[src/rtl/nand_sweep_ctrl.sv]
// Self-test sequencer: steps a 4-input gate through all 16 vectors, samples X, checks vs EXPECTED.
// Latency: done pulses 16*(SETTLE_CYCLES+1)+1 cycles after the accepting start edge.
// Backpressure: none; start is accepted only in IDLE, otherwise dropped (no queuing).
// Optional build macro SWEEP_STOP_ON_ERR_EN: end the sweep at the first mismatching vector.
module nand_sweep_ctrl #(
    parameter int unsigned SETTLE_CYCLES = 2,
    parameter logic [15:0] EXPECTED      = 16'h7FFF
) (
    input  logic        clk,
    input  logic        rst_n,
    input  logic        start_i,
    input  logic        x_i,
    output logic        a_o,
    output logic        b_o,
    output logic        c_o,
    output logic        d_o,
    output logic        busy_o,
    output logic        done_o,
    output logic [15:0] table_o,
    output logic [4:0]  err_count_o,
    output logic        pass_o
);

    typedef enum logic [1:0] {
        ST_IDLE   = 2'd0,
        ST_SETTLE = 2'd1,
        ST_SAMPLE = 2'd2,
        ST_DONE   = 2'd3
    } state_t;

    // Terminal settle count; unused when SETTLE_CYCLES is 0 because SETTLE is skipped.
    localparam logic [7:0] SETTLE_LAST = 8'(SETTLE_CYCLES - 1);
    localparam bit         NO_SETTLE   = (SETTLE_CYCLES == 0);

    state_t      state_q;
    logic [3:0]  vec_q;      // current vector index, driven directly onto A..D
    logic [7:0]  cnt_q;
    logic        busy_q;
    logic        done_q;
    logic [15:0] table_q;
    logic [4:0]  err_q;
    logic        pass_q;

    logic        mismatch;
    logic        stop_early;
    logic [15:0] table_d;
    logic [4:0]  err_d;

    // Sample-time updates of the result registers, applied on the SAMPLE exit edge.
    always_comb begin
        mismatch = (x_i != EXPECTED[vec_q]);
        table_d  = table_q | (16'(x_i) << vec_q);
        err_d    = err_q + {4'd0, mismatch};
`ifdef SWEEP_STOP_ON_ERR_EN
        stop_early = mismatch;
`else
        stop_early = 1'b0;
`endif
    end

    // Sweep FSM with all outputs registered; reset discards any partial result.
    always_ff @(posedge clk or negedge rst_n) begin
        if (!rst_n) begin
            state_q <= ST_IDLE;
            vec_q   <= 4'd0;
            cnt_q   <= 8'd0;
            busy_q  <= 1'b0;
            done_q  <= 1'b0;
            table_q <= 16'h0000;
            err_q   <= 5'd0;
            pass_q  <= 1'b0;
        end else begin
            case (state_q)
                ST_IDLE: begin
                    if (start_i) begin
                        vec_q   <= 4'd0;
                        cnt_q   <= 8'd0;
                        table_q <= 16'h0000;
                        err_q   <= 5'd0;
                        pass_q  <= 1'b0;
                        busy_q  <= 1'b1;
                        state_q <= NO_SETTLE ? ST_SAMPLE : ST_SETTLE;
                    end
                end
                ST_SETTLE: begin
                    if (cnt_q == SETTLE_LAST) begin
                        cnt_q   <= 8'd0;
                        state_q <= ST_SAMPLE;
                    end else begin
                        cnt_q <= cnt_q + 8'd1;
                    end
                end
                ST_SAMPLE: begin
                    table_q <= table_d;
                    err_q   <= err_d;
                    if (vec_q == 4'd15 || stop_early) begin
                        // Vector stays on A..D; pass reflects the final count.
                        busy_q  <= 1'b0;
                        done_q  <= 1'b1;
                        pass_q  <= (err_d == 5'd0);
                        state_q <= ST_DONE;
                    end else begin
                        vec_q   <= vec_q + 4'd1;
                        cnt_q   <= 8'd0;
                        state_q <= NO_SETTLE ? ST_SAMPLE : ST_SETTLE;
                    end
                end
                ST_DONE: begin
                    done_q  <= 1'b0;
                    state_q <= ST_IDLE;
                end
                default: begin
                    state_q <= ST_IDLE;
                end
            endcase
        end
    end

    assign a_o         = vec_q[3];
    assign b_o         = vec_q[2];
    assign c_o         = vec_q[1];
    assign d_o         = vec_q[0];
    assign busy_o      = busy_q;
    assign done_o      = done_q;
    assign table_o     = table_q;
    assign err_count_o = err_q;
    assign pass_o      = pass_q;

endmodule

[config.mk]
export PLATFORM = asap7
export DESIGN_NAME = nand_sweep_ctrl
export DESIGN_NICKNAME = d
export VERILOG_FILES = /design/src/rtl/nand_sweep_ctrl.sv
export SDC_FILE = /design/constraint.sdc
export NUM_CORES = 1
export LEC_CHECK = 0
export ABC_CLOCK_PERIOD_IN_PS = 1000
export BUFFER_PORTS_ARGS = -buffer_cell BUFx2_ASAP7_75t_R
export CAP_MARGIN = 20
export CORE_ASPECT_RATIO = 1.2
export CORE_MARGIN = 0.75
export CORE_UTILIZATION = 35
export CORNER = WC
export CTS_BUF_LIST = BUFx2_ASAP7_75t_R
export CTS_CLUSTER_DIAMETER = 10
export DETAILED_ROUTE_END_ITERATION = 8
export SETUP_SLACK_MARGIN = 2.0
export SYNTH_ARGS = -nofsm -noshare
export SYNTH_HDL_FRONTEND = slang
export SYNTH_SLANG_ARGS = --single-unit
[constraint.sdc]
# times in ps, capacitances in fF
create_clock -name clk -period 1000 [get_ports clk]
set_clock_uncertainty 15 [all_clocks]
set_input_delay 50 -clock clk [delete_from_list [all_inputs] [get_ports clk]]
set_output_delay 50 -clock clk [all_outputs]
set_load 5 [all_outputs]
==> run_results.csv, run 1 <==
group,metric,value,unit
cells_and_area,diodes,0,
floorplan,die_w,9.99,um
cts,htree_levels,2,
critical_path,cp_common_cell,"OA211x2",
critical_path,path_delay_family,"flip-flops",
sta,worst_pin_slew,208,ps
critical_path,crit_arrival,580,ps
critical_path,max_stage_delay,183,ps
cells_and_area,final_util,42.4,%
sta,min_period,519,ps
routing,ant_nets,0,
hold_path,hold_start,"start_i",
sta,maxSlewViolCount,0,
critical_path,crit_buf_inv,2,
power_and_ir_drop,swShare,30.8,%
floorplan,core.rowCount,37,
global_routing,grt_start_max_net_pins,27,
flow_run,drv_cap,0,
power_and_ir_drop,power_frac_clock,37.0,%
sta,fmax,1930,MHz
power_and_ir_drop,pwr-share-comb,6.6,%
synth,yosys_warnings,1,
routing,dr.pass1.iters,4,
placed_design,hpwl,425,um
critical_path,critical_path_required,1061,ps
floorplan,core-area,84.7,um^2
cts,clk-insertion-delay-late,79,ps
sta,maxSlewHeadroom,35.0,%
cells_and_area,drive_gt1_share,22.7,%
sta,setup_viol,0,
synth,ys_seq_elements,38,
power_and_ir_drop,seq_power_share,56.4,%
hold_path,min_to,"busy_o$_DFFE_PN0P_",
floorplan,dieArea,117,um^2
floorplan,initial_core_util,35.7,%
placed_design,gp_congestion,0.533,
critical_path,worstReg2RegStart,"state_q[1]$_DFFE_PN0P_",
routing,vias,2115,
synth,yosysMostFrequentCell,"INVx1",
synth,syn_area,30.3,um^2
routing,via_per_inst,6.10,
critical_path,crit_path_top_delay_cell,"DFFASRHQNx1",
critical_path,r2r_end,"vec_q[2]$_DFFE_PN0P_",
critical_path,worstRegToRegCells,5,
cts,numCtsBuffers,5,
routing,wl_per_cell,1.65,um
placed_design,numPortBuffers,31,
synth,synth-seq-area-share,47.6,%
cts,clkTransAtPathRegs,55,ps
sta,rsz0062_at_grt,"no",
cts,ctsResizeCount,0,
cts,cts_tree,"built",
power_and_ir_drop,intPower,0.0000308,W
cts,cts_sinks,38,
sta,period_share,51.9,%
synth,yosys-top-cells-count,"39 x INVx1, 38 x DFFASRHQNx1, 17 x OAI22x1",
cts,cts_setup_buffers,0,
critical_path,worstPathCellList,"AND3x1, BUFx2, INVx1, OA211x2, OA211x2",
global_routing,first_global_vias,1938,
run_status,outcome,"complete, no violations",
critical_path,setup.worst_path.end_class,"register",
critical_path,critPathLaunchType,"register",
routing,drt_iter0_drc,51,
sta,fin_setup_tns,0,ps
critical_path,r2r_slack,481,ps
routing,wl,571,um
floorplan,die_h,11.7,um
floorplan,io_pins,32,
synth,synth_cells,207,
cts,ctsRootBufferMaster,"BUFx2",
sta,hold_violations,0,
power_and_ir_drop,power.leakage,369,nW
synth,synthFlopType,"DFFASRHQNx1",
global_routing,grt_pass1_wl,926,um
cells_and_area,nets,276,
power_and_ir_drop,p_sw,0.0000139,W
hold_path,whs_path_depth,3,
synth,yosysTopAreaCellShare,47.6,%
global_routing,grt_use_total,6.21,%
synth,synthArstFlopShare,100,%
hold_path,min_path_type,"primary input to register",
global_routing,grt_overflow,0,
critical_path,crit_type,"register to register",
critical_path,cp_max_fo,18,
power_and_ir_drop,power.density,1250,mW/mm^2
cells_and_area,area_growth,18.7,%
synth,synth.area.top_cells,"DFFASRHQNx1 48%, OAI22x1 8.2%, INVx1 5.6%",
power_and_ir_drop,ir_worst_vdd,0.489,mV
synth,yosys.area.top_type,"DFFASRHQNx1",
routing,drc,0,
synth,ys_types,31,
cts,clockBufferDepth,2,
synth,syn_avg_cell_area,0.146,um^2
power groups by stage:
stage,logic [W],registers (W),clock network (W)
after floorplan,0.00000163,0.0000263,0
after global placement,0.00000273,0.0000263,0
after detailed placement,0.00000275,0.0000263,0
after CTS,0.00000297,0.0000254,0.0000173
after global routing,0.00000323,0.0000254,0.0000180
final,0.00000298,0.0000254,0.0000167
repair_timing:
action	in CTS	in global routing
setup endpoints to repair	0	0
hold buffers	4	0
hold endpoints to repair	13	0
routing by layer:
layer / wire length, um / share of wire, % / global-route usage (%)
M2: 220 / 39 / 14.0
M3: 291 / 51 / 12.7
M4: 41 / 7.2 / 1.83
M5: 17 / 3.0 / 1.70
M6: 0 / 0 / 0
M7: 0 / 0 / 0
tightest hold or removal path, delay by kind of cell:
kind / cells / cell delay [ps]
AO/OA/AOI/OAI: 2 / 53
buffers and inverters: 1 / 28
layout by cell type, fill, tap and decap left out, drive strengths merged:
master | Yosys | layout
BUF | 16 | 42
INV | 39 | 42
DFFASRHQN | 38 | 38
TIEHI | 1 | 38
OAI22 | 17 | 17
OR4 | 10 | 10
NAND2 | 10 | 10
AO21 | 8 | 8
AND3 | 8 | 8
OR3 | 7 | 7
NOR2 | 6 | 6
AO32 | 5 | 5
OA21 | 5 | 5
AND2 | 4 | 4
AND5 | 4 | 4
AO221 | 4 | 4
XNOR2 | 4 | 4
OR5 | 3 | 3
OR2 | 3 | 3
OA211 | 3 | 3
OAI21 | 3 | 3
AND4 | 2 | 2
AOI211 | 2 | 2
NAND3 | 1 | 1
AO31 | 1 | 1
AOI21 | 1 | 1
AOI22 | 1 | 1
AO22 | 1 | 1
cells by family (layout without fill, tap and decap cells):
family,count (synthesis),in the layout,synth area share (%)
flops,38,38,47.6
simple gates,58,58,18.3
other cells,1,38,0.145
compound gates,51,51,21.6
xor+xnor,4,4,2.26
buf+inv,55,84,10.2
how the worst max path moves through the flow:
stage,start,end,slack [ps],cells past startpoint
4_1_cts,state_q[1]$_DFFE_PN0P_,vec_q[2]$_DFFE_PN0P_,483,5
3_3_place_gp,state_q[1]$_DFFE_PN0P_,vec_q[2]$_DFFE_PN0P_,498,5
3_5_place_dp,state_q[1]$_DFFE_PN0P_,vec_q[2]$_DFFE_PN0P_,486,5
6_report,state_q[1]$_DFFE_PN0P_,vec_q[2]$_DFFE_PN0P_,481,5
2_1_floorplan,vec_q[2]$_DFFE_PN0P_,vec_q[2]$_DFFE_PN0P_,566,6
5_1_grt,state_q[1]$_DFFE_PN0P_,vec_q[2]$_DFFE_PN0P_,467,5
registers in the layout (all words and copies together) (netlist names):
name / flops
state_q: 2
cnt_q: 8
err_count_o: 5
pass_o: 1
busy_o: 1
done_o: 1
table_o: 16
vec_q: 4
stage by stage:
| step | hold WS [ps] | cells | area, um^2 | worst slack [ps] | total power (W) |
|---|---|---|---|---|---|
| 6_report | 4.91 | 347 | 35.9 | 481 | 0.0000450 |
| 3_5_place_dp | 51.1 | 335 | 35.1 | 486 | 0.0000290 |
| 5_1_grt | 0.0330 | 347 | 35.9 | 467 | 0.0000466 |
| 3_3_place_gp | 49.8 | 335 | 35.1 | 498 | 0.0000290 |
| 4_1_cts | 1.56 | 347 | 35.9 | 483 | 0.0000456 |
| 2_1_floorplan | 6.75 | 244 | 31.9 | 566 | 0.0000279 |
area by class of cell:
type                            instances  area [um^2]
Tap cell                               74         2.16
Tie cell                               38         1.66
Fill cell                             451         48.8
Clock inverter                          3        0.204
Sequential cell                        38         14.4
Inverter                               39         1.71
Clock buffer                            5        0.365
Timing Repair Buffer                   37         2.70
Multi-Input combinational cell        113         12.7
(Power assumes the default switching activity.)
==> run 2, diff against run 1 <==
--- a/config.mk
+++ b/config.mk
@@ -5,7 +5,7 @@
 export SDC_FILE = /design/constraint.sdc
 export NUM_CORES = 1
 export LEC_CHECK = 0
-export ABC_CLOCK_PERIOD_IN_PS = 1000
+export ABC_CLOCK_PERIOD_IN_PS = 540
 export BUFFER_PORTS_ARGS = -buffer_cell BUFx2_ASAP7_75t_R
 export CAP_MARGIN = 20
 export CORE_ASPECT_RATIO = 1.2
==> constraint.sdc (replaced) <==
# times in ps, capacitances in fF
create_clock -name clk -period 540 [get_ports clk]
set_clock_uncertainty 15 [all_clocks]
set_input_delay 27 -clock clk [delete_from_list [all_inputs] [get_ports clk]]
set_output_delay 27 -clock clk [all_outputs]
set_load 5 [all_outputs]
==> run 2 against run 1 <==
- the flow now finishes with violations (negative hold slack)
- critical path depth down 1
- die area unchanged
- combinational power is 69% higher
- sequential share of layout area down 0.23 points
- core utilization rose by 0.24 points
- register-to-register slack got worse by 410 ps
- setup slack got worse by 410 ps
- design area up 0.57%
- count of clock-buffer cells in the layout unchanged
==> run_results.csv, run 2 (same netlist as run 1, synthesis figures left out) <==
group,metric,value,unit
cells_and_area,largest_reg_flops,16,
sta,rsz0062_at_grt,"no",
power_and_ir_drop,pwr-share-comb,6.2,%
cts,ctsRootBufferMaster,"BUFx2",
floorplan,dieArea,117,um^2
sta,min_period,464,ps
sta,hold_violations,16,
cells_and_area,stdcell_count,350,
floorplan,die_w,9.99,um
cts,clkTransAtPathRegs,55,ps
critical_path,crit_arrival,502,ps
critical_path,critPathLaunchType,"register",
cts,cts_tree,"built",
power_and_ir_drop,swShare,30.4,%
floorplan,die_h,11.7,um
placed_design,hpwl,407,um
cts,numCtsBuffers,5,
cells_and_area,final_cell_mix,"46 x BUFx2, 39 x INVx1, 38 x DFFASRHQNx1, 38 x TIEHIx1, 17 x OAI22x1",
placed_design,numPortBuffers,31,
sta,worst_pin_slew,252,ps
sta,fin_setup_tns,0,ps
cts,htree_levels,2,
routing,drt_iter0_drc,73,
cts,cts_setup_buffers,0,
routing,dr.pass1.iters,4,
floorplan,io_pins,32,
power_and_ir_drop,power.density,2240,mW/mm^2
placed_design,dpl-instance-area,35.4,um^2
cells_and_area,nets,280,
routing,vias,2178,
power_and_ir_drop,power_frac_clock,35.9,%
sta,setup_viol,0,
power_and_ir_drop,ir_worst_vdd,0.700,mV
cts,clk-insertion-delay-late,79,ps
global_routing,grt_overflow,0,
global_routing,grt_start_max_net_pins,39,
cts,holdBufCountCts,3,
power_and_ir_drop,seq_power_share,57.9,%
flow_run,drv_cap,0,
sta,maxSlewViolCount,0,
routing,wl_per_cell,1.59,um
floorplan,core-area,84.7,um^2
floorplan,core.rowCount,37,
run_status,outcome,"finished, violations left",
critical_path,crit_type,"register to register",
sta,hold_ws,-3.44,ps
global_routing,first_global_vias,1921,
cells_and_area,fin_area,36.1,um^2
cells_and_area,drive_gt1_share,23.6,%
sta,period_share,86.0,%
critical_path,critical_path_required,578,ps
global_routing,grt_use_total,6.05,%
floorplan,initial_core_util,35.7,%
routing,via_per_inst,6.22,
cells_and_area,area_growth,19.4,%
cts,clockBufferDepth,2,
hold_path,min_path_type,"primary input to asynchronous set/reset pin",
power_and_ir_drop,power.leakage,376,nW
power_and_ir_drop,intPower,0.0000561,W
routing,wl,558,um
critical_path,setup.worst_path.end_class,"register",
global_routing,grt_pass1_wl,904,um
cts,cts_sinks,38,
cells_and_area,nFillCells,503,
power_and_ir_drop,p_sw,0.0000246,W
placed_design,gp_congestion,0.534,
routing,ant_nets,0,
sta,maxSlewHeadroom,21.3,%
cells_and_area,final_common_cell,"BUFx2",
cells_and_area,diodes,0,
cts,ctsResizeCount,0,
sta,fmax,2150,MHz
run_status,violations,"negative hold slack",
critical_path,cp_max_fo,10,
placed_design,dp_cells,340,
routing,drc,0,
## run 2: changes by cell type in the layout (fill, tap and decap cells not counted)
cell / delta
BUFx2: +4
INVx4: -1
## run 2: per-stage QoR
stage / utilization (%) / total power [W] / setup slack [ps]
after floorplan: - / 0.0000514 / 106
after global placement: 41.8 / 0.0000533 / 92.7
after detailed placement: 41.8 / 0.0000534 / 87.4
after CTS: 42.7 / 0.0000816 / 78.5
after global routing: 42.7 / 0.0000843 / 60.3
final: 42.7 / 0.0000811 / 75.6
## run 2: routing by layer
metal	vias to the layer above	track usage, %	wire (um)
M4	20	1.97	47
M7	-	0	0
M3	112	12.2	283
M2	1234	13.7	212
M6	0	0	0
M5	0	1.70	15
M1	812	-	-
## run 2: final cells by class
| class | count | area [um^2] | area share [%] |
|---|---|---|---|
| sequential | 38 | 14.4 | 39.9 |
| tie | 38 | 1.66 | 4.60 |
| tap | 74 | 2.16 | 5.97 |
| inverter | 39 | 1.71 | 4.72 |
| clock inverter | 2 | 0.117 | 0.323 |
| timing repair buffer | 41 | 2.99 | 8.27 |
| multi-input combinational | 113 | 12.7 | 35.3 |
| clock buffer | 5 | 0.365 | 1.01 |
## run 2: worst max-delay path: stages, from the launching register on
cell and delay (ps):
DFFASRHQNx1 126, OR4x1 111, AOI21x1 83, OR5x1 63, OA211x2 39
## run 2: path summary, 6_finish.rpt
path	slack, ps	cells past startpoint	start	to
max	76	4	vec_q[3]$_DFFE_PN0P_	vec_q[2]$_DFFE_PN0P_
min	-3	2	rst_n	table_o[1]$_DFFE_PN0P_
max reg2reg	76	4	vec_q[3]$_DFFE_PN0P_	vec_q[2]$_DFFE_PN0P_
min reg2reg	67	1	table_o[14]$_DFFE_PN0P_	table_o[14]$_DFFE_PN0P_
max in group asynchronous	453	2	rst_n	table_o[15]$_DFFE_PN0P_
min in group clk	7	3	x_i	table_o[15]$_DFFE_PN0P_
## run 2: power groups by stage
| stage | Sequential [W] | Clock, W | Combinational (W) |
|---|---|---|---|
| floorplan | 0.0000486 | 0 | 0.00000280 |
| global placement | 0.0000486 | 0 | 0.00000474 |
| detailed placement | 0.0000486 | 0 | 0.00000475 |
| CTS | 0.0000470 | 0.0000296 | 0.00000504 |
| global route | 0.0000470 | 0.0000318 | 0.00000543 |
| finish | 0.0000470 | 0.0000291 | 0.00000505 |
==> run 3, diff against run 2 <==
--- a/config.mk
+++ b/config.mk
@@ -10,11 +10,12 @@
 export CAP_MARGIN = 20
 export CORE_ASPECT_RATIO = 1.2
 export CORE_MARGIN = 0.75
-export CORE_UTILIZATION = 35
+export CORE_UTILIZATION = 59
 export CORNER = WC
 export CTS_BUF_LIST = BUFx2_ASAP7_75t_R
 export CTS_CLUSTER_DIAMETER = 10
 export DETAILED_ROUTE_END_ITERATION = 8
+export PLACE_DENSITY = 0.83
 export SETUP_SLACK_MARGIN = 2.0
 export SYNTH_ARGS = -nofsm -noshare
 export SYNTH_HDL_FRONTEND = slang
==> run 3 against run 2 <==
- the flow now finishes without violations
- critical endpoint unchanged
- register-to-register slack got worse by 2 ps
- fmax fell by 0.42%
- highest routed layer unchanged
- die area down 36%
- total power is 2.3% higher
- final cell count down 4.0%
- first-iteration DRC count decreased by 47%
==> run_results.csv, run 3 (same netlist as run 1, synthesis figures left out) <==
group,metric,value,unit
sta,worst_pin_slew,180,ps
routing,drt_iter0_drc,39,
critical_path,worstRegToRegCells,4,
routing,vias,2112,
critical_path,worstReg2RegStart,"vec_q[0]$_DFFE_PN0P_",
sta,hold_violations,0,
floorplan,core-area,49.0,um^2
floorplan,core.rowCount,28,
sta,rsz0062_at_grt,"no",
cells_and_area,final_common_cell,"BUFx2",
critical_path,r2r_slack,74,ps
routing,m2Wirelength,175,um
critical_path,critPathLaunchType,"register",
power_and_ir_drop,p_total,0.0000830,W
hold_path,min_path_type,"primary input to asynchronous set/reset pin",
critical_path,crit_start,"vec_q[0]$_DFFE_PN0P_",
global_routing,first_global_vias,2126,
critical_path,crit_arrival,505,ps
sta,fin_setup_tns,0,ps
global_routing,grt_overflow,0,
critical_path,setup.worst_path.end_class,"register",
cts,clockBufferDepth,2,
power_and_ir_drop,power.leakage,380,nW
routing,drc,0,
sta,min_period,466,ps
cells_and_area,drive_gt1_share,24.6,%
power_and_ir_drop,intPower,0.0000572,W
routing,ant_nets,0,
global_routing,grt_pass1_wl,925,um
cts,numCtsBuffers,5,
floorplan,die_h,9.35,um
cts,cts_sinks,38,
critical_path,crit_type,"register to register",
power_and_ir_drop,power_frac_clock,36.9,%
routing,dr_wl_m3,280,um
floorplan,io_pins,32,
cells_and_area,multi_input_area,12.7,um^2
cells_and_area,area_growth,18.7,%
flow_run,drv_cap,0,
sta,fmax,2140,MHz
placed_design,dp_cells,321,
power_and_ir_drop,p_sw,0.0000254,W
floorplan,die_w,8.04,um
cts,ctsRootBufferMaster,"BUFx2",
cts,clk-insertion-delay-late,80,ps
cts,ctsResizeCount,0,
placed_design,gp_congestion,0.501,
placed_design,numPortBuffers,31,
sta,maxSlewViolCount,0,
routing,wl_m4,46,um
power_and_ir_drop,swShare,30.6,%
cells_and_area,largest_reg_flops,16,
routing,via_per_inst,6.29,
power_and_ir_drop,pwr-share-comb,6.5,%
power_and_ir_drop,power.density,2310,mW/mm^2
cells_and_area,final_util,73.3,%
critical_path,r2r_end,"vec_q[2]$_DFFE_PN0P_",
floorplan,dieArea,75.1,um^2
cells_and_area,final_cell_mix,"49 x BUFx2, 39 x INVx1, 38 x DFFASRHQNx1, 38 x TIEHIx1, 17 x OAI22x1",
cts,clkTransAtPathRegs,56,ps
placed_design,hpwl,390,um
sta,hold_ws,0.846,ps
global_routing,grt_use_total,9.34,%
floorplan,initial_core_util,61.8,%
cts,cts_tree,"built",
cts,cts_setup_buffers,0,
cells_and_area,ff_latch_area,14.4,um^2
power_and_ir_drop,seq_power_share,56.5,%
sta,period_share,86.4,%
critical_path,cp_max_fo,10,
sta,maxSlewHeadroom,43.6,%
global_routing,grt_start_max_net_pins,24,
critical_path,critical_path_required,578,ps
sta,setup_viol,0,
cells_and_area,diodes,0,
routing,wl_per_cell,1.52,um
run_status,outcome,"complete, no violations",
cells_and_area,nFillCells,281,
cells_and_area,nets,283,
routing,dr.pass1.iters,4,
cells_and_area,stdcell_count,336,
routing,wl,511,um
cts,htree_levels,2,
power_and_ir_drop,ir_worst_vdd,0.737,mV
[run 3: area by class of cell]
| cell class | count | area share [%] |
|---|---|---|
| sequential | 38 | 40.1 |
| multi-input combinational | 113 | 35.5 |
| timing repair buffer | 44 | 8.93 |
| inverter | 39 | 4.75 |
| tie | 38 | 4.63 |
| tap | 56 | 4.55 |
| clock buffer | 5 | 1.01 |
| clock inverter | 3 | 0.568 |
[run 3: through the flow]
step                setup WS, ps  cell area, um^2
finish                      73.6             35.9
CTS                         77.2             35.9
global placement            89.3             34.8
global route                58.9             35.9
detailed placement          82.0             34.8
floorplan                    106             31.9
[run 3: critical path: stages (launching register included)]
cell,delay [ps]
DFFASRHQNx1,131
OR4x1,114
AOI21x1,80
OR5x1,61
OA211x2,38
[run 3: power by group through the flow]
stage	clock network [W]	logic, W	registers (W)
2_1_floorplan	0	0.00000280	0.0000486
3_3_place_gp	0	0.00000467	0.0000486
3_5_place_dp	0	0.00000469	0.0000486
4_1_cts	0.0000312	0.00000527	0.0000469
5_1_grt	0.0000331	0.00000592	0.0000469
6_report	0.0000307	0.00000541	0.0000469
[run 3: worst max path at each step]
stage                     depth (start not counted)                    to  slack [ps]
after floorplan                                   6  vec_q[2]$_DFFE_PN0P_         106
after global placement                            4  vec_q[2]$_DFFE_PN0P_          89
after detailed placement                          4  cnt_q[5]$_DFFE_PN0P_          82
after CTS                                         4  vec_q[2]$_DFFE_PN0P_          77
after global routing                              4  vec_q[2]$_DFFE_PN0P_          59
final                                             4  vec_q[2]$_DFFE_PN0P_          74
[run 3: what timing repair did]
item	CTS	global route
hold endpoints to repair	40	1
hold buffers	6	1
endpoints found under the setup margin	0	0
[run 3: per-layer routing]
layer	global-route usage [%]	part of all wire, %	vias to the layer above
M1	-	-	820
M2	19.2	34	1159
M3	21.1	55	112
M4	2.88	9.0	21
M5	2.02	1.8	0
M6	0	0	0
M7	0	0	-
